==> src/rtl/serial_full_adder.sv <==
// ============================================================================
// Module   : serial_full_adder
// Brief    : Bit-serial adder, LSB-first, one full-adder bit per clock through
//            a single carry flop. The optional signed-overflow output is
//            enabled by defining SIGNED_OVF_EN.
// Revision : 1.0 - initial release
// ============================================================================
`default_nettype none

module serial_full_adder #(
    parameter int WIDTH = 8
) (
    input  logic             clk,
    input  logic             rst,
    input  logic             start,
    input  logic [WIDTH-1:0] a,
    input  logic [WIDTH-1:0] b,
    input  logic             cin,
    output logic             busy,
    output logic             done,
    output logic [WIDTH-1:0] sum,
    output logic             cout
`ifdef SIGNED_OVF_EN
    ,
    output logic             ovf
`endif
);

    localparam int CNT_W = (WIDTH > 1) ? $clog2(WIDTH) : 1;
    localparam logic [CNT_W-1:0] c_last = CNT_W'(WIDTH - 1);

    typedef enum logic [1:0] {
        S_IDLE  = 2'd0,
        S_SHIFT = 2'd1,
        S_DONE  = 2'd2
    } state_t;

    state_t           r_state;
    state_t           w_next_state;
    logic [WIDTH-1:0] r_sa;
    logic [WIDTH-1:0] r_sb;
    logic [WIDTH-1:0] r_res;
    logic             r_carry;
    logic [CNT_W-1:0] r_count;
    logic             w_accept;
    logic             w_last;
    logic             w_s;
    logic             w_c;

    assign w_accept = start && ((r_state == S_IDLE) || (r_state == S_DONE));
    assign w_last   = (r_state == S_SHIFT) && (r_count == c_last);
    assign w_s      = r_sa[0] ^ r_sb[0] ^ r_carry;
    assign w_c      = (r_sa[0] & r_sb[0]) | (r_sa[0] & r_carry) | (r_sb[0] & r_carry);

    always_ff @(posedge clk or posedge rst) begin
        if (rst) begin
            r_state <= S_IDLE;
        end else begin
            r_state <= w_next_state;
        end
    end

    always_comb begin
        w_next_state = r_state;
        case (r_state)
            S_IDLE:  if (start) w_next_state = S_SHIFT;
            S_SHIFT: if (w_last) w_next_state = S_DONE;
            S_DONE:  w_next_state = start ? S_SHIFT : S_IDLE;
            default: w_next_state = S_IDLE;
        endcase
    end

`ifdef SIGNED_OVF_EN
    logic r_cmsb;

    // Carry into the MSB is the carry flop value while the last bit is processed.
    always_ff @(posedge clk or posedge rst) begin
        if (rst) begin
            r_cmsb <= 1'b0;
            ovf    <= 1'b0;
        end else begin
            if (w_last) r_cmsb <= r_carry;
            if (r_state == S_DONE) ovf <= r_cmsb ^ r_carry;
        end
    end
`endif

    // Handshake and result outputs lag the FSM by one cycle, so sum/cout/done
    // appear together and never expose partial results.
    always_ff @(posedge clk or posedge rst) begin
        if (rst) begin
            busy    <= 1'b0;
            done    <= 1'b0;
            sum     <= '0;
            cout    <= 1'b0;
            r_sa    <= '0;
            r_sb    <= '0;
            r_res   <= '0;
            r_carry <= 1'b0;
            r_count <= '0;
        end else begin
            busy <= (r_state == S_SHIFT);
            done <= (r_state == S_DONE);
            if (r_state == S_DONE) begin
                sum  <= r_res;
                cout <= r_carry;
            end
            if (w_accept) begin
                r_sa    <= a;
                r_sb    <= b;
                r_carry <= cin;
                r_res   <= '0;
                r_count <= '0;
            end else if (r_state == S_SHIFT) begin
                r_sa    <= r_sa >> 1;
                r_sb    <= r_sb >> 1;
                r_res   <= {w_s, r_res[WIDTH-1:1]};
                r_carry <= w_c;
                r_count <= r_count + 1'b1;
            end
        end
    end

endmodule

`default_nettype wire

==> config.mk <==
export PLATFORM = ihp-sg13g2
export DESIGN_NAME = serial_full_adder
export DESIGN_NICKNAME = d
export VERILOG_FILES = /design/src/rtl/serial_full_adder.sv
export SDC_FILE = /design/constraint.sdc
export NUM_CORES = 1
export LEC_CHECK = 0
export ABC_CLOCK_PERIOD_IN_PS = 1400
export CAP_MARGIN = 20
export CORE_UTILIZATION = 35
export CTS_CLUSTER_SIZE = 8
export DETAILED_ROUTE_END_ITERATION = 6
export DONT_BUFFER_PORTS = 1
export PLACE_DENSITY = 0.63
export SLEW_MARGIN = 20
export SYNTH_ARGS = -nofsm -noshare
export SYNTH_HDL_FRONTEND = slang
export SYNTH_SLANG_ARGS = --single-unit
==> constraint.sdc <==
create_clock -name clk -period 1.4 [get_ports clk]
set_input_delay 0.28 -clock clk [delete_from_list [all_inputs] [get_ports clk]]
set_output_delay 0.28 -clock clk [all_outputs]
set_load 0.02 [all_outputs]
Word level (Yosys, flattened, before mapping)
Cells that the tools add are included.
{"block": "classes", "n_bitwise": 7, "addsub": 1, "n_reduce_logical": 6, "muxes": 14, "eq_ne": 5}
{"op": "$mux W8", "count": 6}
{"op": "$mux W3", "count": 2}
{"op": "$pmux W2 S3", "count": 1}
{"op": "$mux W2", "count": 2}
{"op": "$ne A2 B2 Y1 const B", "count": 2}
{"op": "$add A3 B1 Y3 const B", "count": 1}
{"op": "$and A1 B1 Y1", "count": 3}
{"op": "$eq A3 B3 Y1 const B", "count": 1}
{"op": "$mux W1", "count": 3}
{"op": "$eq A2 B1 Y1 const B", "count": 1}
{"op": "$eq A2 B2 Y1 const B", "count": 1}
{"op": "$logic_and A1 B1 Y1", "count": 2}
{"op": "$logic_not A2 Y1", "count": 1}
{"op": "$or A1 B1 Y1", "count": 2}
{"op": "$reduce_and A2 Y1", "count": 1}
{"op": "$reduce_bool A2 Y1", "count": 1}
{"op": "$xor A1 B1 Y1", "count": 2}
{"op": "$logic_or A1 B1 Y1", "count": 1}
{"block": "totals", "ff_bits": 41, "input_bits": 20, "output_inout_bits": 11}

Longest topological paths before layout
Gate-level depths: netlist of run 1.
{"block": "logic_depth", "ltp_word": 5, "mapped_depth": 6, "mapped_depth_nobuf": 4}

Worst setup path before layout of run 1
No wires, ideal clock.
{"block": "synth_path", "path_kind": "input to register", "start": "input start", "end": "register r_sa[3]", "path_buffers": 2, "required_ns": 1.273, "stages": 5, "path_slack_ns": 0.576, "arrival_ns": 0.697, "cell_sequence": "nor2b_1 -> buf_4 -> buf_4 -> a22oi_1 -> o21ai_1"}
{"block": "synth_via", "elab_chain_len": 2, "elab_cells_between_ends": 3, "cone_classes": "mux (1); reduce/logical (2)"}
{"element": "start, declared", "line_no": "15", "rtl": "input logic start,"}
{"element": "$logic_and A1 B1 Y1 *", "line_no": "50", "rtl": "assign w_accept = start && ((r_state == S_IDLE) || (r_state == S_DONE));"}
{"element": "$mux W8 / $reduce_bool A2 Y1 (equally long branches)"}
{"element": "end signal, assigned", "line_no": "115", "rtl": "r_sa <= r_sa >> 1;"}
{"element": "end, declared", "line_no": "40", "rtl": "logic [WIDTH-1:0] r_sa;"}
Every way passes the cells marked *; elsewhere a longest branch is shown, timed or not.
A chain may end at the register's enable or synchronous reset.

Final worst setup path of run 1
{"block": "layout_path", "start": "register r_state[0]", "end": "register r_sb[4]"}
{"block": "layout_via", "elab_chain_len": 4, "elab_cells_between_ends": 7, "cone_classes": "eq/ne (2); mux (1); reduce/logical (4)"}
{"element": "start, declared", "line_no": "38", "rtl": "state_t r_state;"}
{"element": "start signal, assigned", "line_no": "59", "rtl": "r_state <= w_next_state;"}
{"element": "$eq A2 B2 Y1 / $logic_not A2 Y1 (equally long branches)", "line_no": "50"}
{"element": "$logic_or A1 B1 Y1", "line_no": "50"}
{"element": "$logic_and A1 B1 Y1", "line_no": "50"}
{"element": "$mux W8 / $reduce_bool A2 Y1 (equally long branches)"}
{"element": "end signal, assigned", "line_no": "116", "rtl": "r_sb <= r_sb >> 1;"}
{"element": "end, declared", "line_no": "41", "rtl": "logic [WIDTH-1:0] r_sb;"}
Several ways; a longest one is shown, not always the timed one.

==> results.yml, run 1 <==
clock_tree:
  clk_path_buf_depth: 2
  path_clk_slew_ns: 0.05
  cts_sinks: 41
  ctsHoldBuffers: 0
  cts_tree: "built"
  cts-resized-gates: 0
  clk_latency_ns: 0.23
  numCtsBuffers: 9
  postCtsSetupBuffers: 0
  cts-htree-levels: 3
  root_buffer: "buf_4"
power:
  powerDensity_mw_per_mm2: 1120
  p_total_w: 0.00372
  p_leak_nw: 342
  peakVddDrop_mv: 12.8
sta:
  slew_violations: 0
  hold_violations: 0
  setup_viol: 0
  clock.fmax_mhz: 952
  worst_clock_skew_ns: 0.00527
  min_period_over_period_pct: 75.0
  grt_setup_unrepaired: "false"
  tns_ns: 0
  tightest_slew_ns: 0.301
  drv_fanout: 0
  relSlewSlack_pct: 88.0
  hold_ws_ns: 0.165
  layout_min_cycle_time_ns: 1.05
global_route:
  grt_overflow: 0
  grt_pass1_vias: 1198
  antenna_found_initial: 0
  grt_max_degree: 9
  grt_pass1_wl_um: 7960
  grt_use_total_pct: 4.37
die:
  dieArea_mm2: 0.0169
  die_w_um: 130
  coreArea_mm2: 0.00858
  rows: 24
  dieHeight_um: 130
  start_util_pct: 36.9
  taps: 0
  io_pins: 31
synthesis:
  ys_ff_latch: 41
  synthCells: 155
  ys.flop_type: "dfrbpq_1"
  synthTopCellsByArea: "dfrbpq_1 63%, o21ai_1 8.0%, mux2_1 5.2%"
  synth_area_per_cell_um2: 20.4
  yosysTopAreaCell: "dfrbpq_1"
  ys_seq_area_share_pct: 63.4
  synth.top_cells.by_count: "41 x dfrbpq_1, 28 x o21ai_1, 22 x inv_1"
  yosys_warnings: 1
  synthMostInstantiatedCell: "dfrbpq_1"
  synth_top_area_share_pct: 63.4
  synth_area_mm2: 0.00317
  synth_nets: 175
  yosys.cell_types.count: 22
worst_setup_path:
  startpoint: "r_state[0]"
  rr_worst_depth: 4
  start_kind: "register"
  end_kind: "register"
  path_class: "register to register"
  crit_arrival_ns: 1.14
  r2r_end: "r_sb[4]"
  r2r-start: "r_state[0]"
  reg2reg_slack_ns: 0.35
  cp_data_required_time_ns: 1.49
  worstPathMaxFanout: 8
  crit_path_end: "r_sb[4]"
finish:
  drive_gt1_share_pct: 9.44
  final_area_mm2: 0.00332
  seqCellArea_mm2: 0.00201
  nets: 195
  utilization_pct: 38.7
  n_antenna_cell: 0
  fill_cells: 532
  multi_input_area_um2: 865
  syn2layout_area_growth_pct: 4.87
drt:
  metal3RoutedLength_um: 2370
  wire_per_inst_um: 28.2
  antenna_left: 0
  via_count: 1129
  drc_errors: 0
  wl_metal2_um: 2680
  drt_iter0_drc: 87
  routed_via_density: 6.27
  wirelength_um: 5080
  wl_metal4_um: 30
  drtPass1Iterations: 4
job:
  cap_violations: 0
place:
  io_buffers: 0
  gp_congestion: 0.517
  place_area_mm2: 0.00315
  hpwl_um: 3770
outcome:
  status: "complete, no violations"
min_path:
  hold_path.class: "primary input to register"
-- power by group --
group / switching, W / internal, W
Clock: 0.000262 / 0.000251
Sequential: 0.000258 / 0.00224
Combinational: 0.000416 / 0.000298
-- critical path, cell delays in order (launching register included) --
cell and delay (ns):
dfrbpq_1 0.23, nand2b_2 0.17, nand2_1 0.20, buf_1 0.20, o21ai_1 0.11
-- cell usage in the layout (no fill, tap or decap) --
cell type / count
nand2b_2: 2
nand3b_1: 1
nand2_1: 10
xnor2_1: 1
a21o_1: 1
nor3_1: 1
buf_2: 5
inv_1: 29
inv_8: 1
xor2_1: 2
nor2_1: 2
o21ai_1: 28
dfrbpq_1: 41
nand3_1: 7
mux2_1: 9
nor2b_1: 2
buf_4: 9
buf_1: 13
nand4_1: 1
a21oi_1: 1
a22oi_1: 14
-- worst min path at each step --
stage	from	to	slack [ns]	cells after the start
2_1_floorplan	r_res[1]	r_res[0]	0.27	2
3_3_place_gp	r_sa[7]	r_sa[7]	0.29	2
3_5_place_dp	r_res[7]	r_res[6]	0.29	2
4_1_cts	a[7]	r_sa[7]	0.15	2
5_1_grt	a[7]	r_sa[7]	0.14	2
6_report	a[7]	r_sa[7]	0.17	2
-- per-stage QoR --
step	cells	worst slack [ns]
after global placement	164	0.400
after CTS	180	0.351
after detailed placement	164	0.357
after global routing	180	0.249
after floorplan	155	0.198
final	180	0.350
-- kinds of logic after synthesis --
family                 after synthesis  synth area share (%)
flip-flops                          41                  63.4
AND/OR/NAND/NOR                     26                  7.28
buffers and inverters               32                  9.23
AO/OA/AOI/OAI                       44                  13.5
XOR/XNOR                             3                  1.38
multiplexers                         9                  5.16
-- state kept, by name, summed over array words and instances (netlist names) --
| name | cells |
|---|---|
| busy | 1 |
| r_carry | 1 |
| r_res | 8 |
| cout | 1 |
| r_sa | 8 |
| r_count | 3 |
| sum | 8 |
| r_state | 2 |
| done | 1 |
| r_sb | 8 |
-- routing by layer --
metal | GRT usage [%] | part of all wire, %
Metal2 | 10.5 | 53
Metal3 | 7.35 | 47
Metal4 | 0 | 0.59
Metal5 | 0 | 0
-- cell type report --
class | instances | area share [%]
clock inverters | 7 | 1.15
multi-input cells | 82 | 26.1
clock buffers | 9 | 3.93
repair buffers | 18 | 4.21
inverters | 23 | 4.15
flip-flops and latches | 41 | 60.5
No activity file was read; power rests on OpenSTA's default activity.
==> run 2: changes to the inputs <==
--- a/config.mk
+++ b/config.mk
@@ -5,7 +5,7 @@
 export SDC_FILE = /design/constraint.sdc
 export NUM_CORES = 1
 export LEC_CHECK = 0
-export ABC_CLOCK_PERIOD_IN_PS = 1400
+export ABC_CLOCK_PERIOD_IN_PS = 1000
 export CAP_MARGIN = 20
 export CORE_UTILIZATION = 35
 export CTS_CLUSTER_SIZE = 8
==> constraint.sdc (replaced) <==
create_clock -name clk -period 1 [get_ports clk]
set_input_delay 0.2 -clock clk [delete_from_list [all_inputs] [get_ports clk]]
set_output_delay 0.2 -clock clk [all_outputs]
set_load 0.02 [all_outputs]
==> results.yml, run 2 (synthesis results as in run 1) <==
finish:
  seqCellArea_mm2: 0.00201
  fill_cells: 518
  drive_gt1_share_pct: 10.9
  layout_commonest_cell: "dfrbpq_1"
  multi_input_area_um2: 869
  nets: 198
  syn2layout_area_growth_pct: 6.42
  final_cells: 183
  final_cell_mix: "41 x dfrbpq_1, 28 x inv_1, 28 x o21ai_1"
  n_antenna_cell: 0
die:
  coreArea_mm2: 0.00858
  dieHeight_um: 130
  die_w_um: 130
  dieArea_mm2: 0.0169
  start_util_pct: 36.9
  taps: 0
  io_pins: 31
  rows: 24
sta:
  tns_ns: 0
  worst_clock_skew_ns: 0.00657
  relSlewSlack_pct: 91.1
  layout_min_cycle_time_ns: 0.909
  tightest_slew_ns: 0.224
  min_period_over_period_pct: 90.9
  hold_violations: 0
  drv_fanout: 0
  clock.fmax_mhz: 1100
  setup_viol: 0
  slew_violations: 0
  grt_setup_unrepaired: "false"
worst_setup_path:
  r2r_end: "r_res[1]"
  cp_num_buf_inv: 2
  path_class: "register to register"
  crit_arrival_ns: 1.00
  end_kind: "register"
  reg2reg_slack_ns: 0.09
  cp_data_required_time_ns: 1.09
  cp_slowest_cell: "dfrbpq_1"
  slowest_delay_ns: 0.20
  critPathTopFamily: "buffers and inverters"
  r2r-start: "r_state[1]"
  start_kind: "register"
  rr_worst_depth: 5
  worstPathMaxFanout: 8
  worstPathCellList: "nand2b_2, buf_2, buf_4, nand3_1, o21ai_1"
clock_tree:
  root_buffer: "buf_4"
  path_clk_slew_ns: 0.04
  ctsHoldBuffers: 0
  clk_path_buf_depth: 2
  cts-resized-gates: 0
  cts_sinks: 41
  postCtsSetupBuffers: 0
  cts-htree-levels: 3
  cts_tree: "built"
  clk_latency_ns: 0.23
  numCtsBuffers: 9
global_route:
  grt_pass1_wl_um: 8460
  grt_use_total_pct: 4.61
  grt_pass1_vias: 1197
  grt_max_degree: 9
  grt_overflow: 0
  antenna_found_initial: 0
min_path:
  hold_path.class: "primary input to register"
  whs_endpoint: "r_sa[7]"
  holdPathStages: 2
  min_from: "a[7]"
power:
  clkPwrFrac_pct: 13.8
  switching_power_w: 0.00134
  p_leak_nw: 343
  combPwrFrac_pct: 19.8
  peakVddDrop_mv: 5.24
  p_int_w: 0.00393
  switching_share_pct: 25.4
  powerDensity_mw_per_mm2: 1570
  p_seq_share_pct: 66.4
place:
  hpwl_um: 4000
  gp_congestion: 0.522
  placedCellCount: 167
  io_buffers: 0
drt:
  drt_iter0_drc: 86
  drc_errors: 0
  drtPass1Iterations: 4
  via_count: 1158
  routed_via_density: 6.33
  antenna_left: 0
  wirelength_um: 5300
  wire_per_inst_um: 29.0
outcome:
  status: "complete, no violations"
job:
  cap_violations: 0
[run 2: cell types whose count changed in the layout (fill, tap and decap cells not counted), sizes merged]
cell  previous run  this run
buf             27        30
[run 2: area by class of cell]
cell class	count	area share, %
clock buffer	9	3.88
clock inverter	7	1.13
inverter	23	4.15
multi-input combinational	82	25.8
sequential	41	59.6
timing repair buffer	21	5.44
[run 2: how the worst max path moves through the flow]
stage          depth (start not counted)  endpoint       start
6_report                               5  r_res[1]  r_state[1]
5_1_grt                                4   r_sa[5]  r_state[0]
4_1_cts                                4   r_sa[6]  r_state[0]
3_5_place_dp                           4   r_sb[6]       start
3_3_place_gp                           4   r_sb[0]       start
2_1_floorplan                          1      busy         rst
[run 2: per-layer routing]
layer | GRT usage (%) | part of all wire, % | wire length, um | up-vias
Metal1 | - | - | - | 607
Metal2 | 11.9 | 54 | 2870 | 528
Metal3 | 7.16 | 44 | 2340 | 23
Metal4 | 0 | 1.7 | 91 | 0
Metal5 | 0 | 0 | 0 | -
[run 2: stage by stage]
stage	utilization (%)	power, W	instance area [um2]	hold slack [ns]	worst slack [ns]
2_1_floorplan	-	0.00437	3170	0.273	0.252
3_3_place_gp	37.3	0.00448	3200	0.286	0.104
3_5_place_dp	37.3	0.00457	3200	0.291	0.0614
4_1_cts	39.2	0.00532	3370	0.0623	0.0544
5_1_grt	39.3	0.00557	3370	0.0552	0.0172
6_report	39.3	0.00527	3370	0.0759	0.0913
[run 2: power groups by stage]
stage | Sequential, W | Combinational, W | Clock [W]
finish | 0.00350 | 0.00104 | 0.000726
CTS | 0.00352 | 0.00105 | 0.000751
global route | 0.00357 | 0.00119 | 0.000811
detailed placement | 0.00354 | 0.00103 | 0
global placement | 0.00351 | 0.000978 | 0
floorplan | 0.00342 | 0.000945 | 0
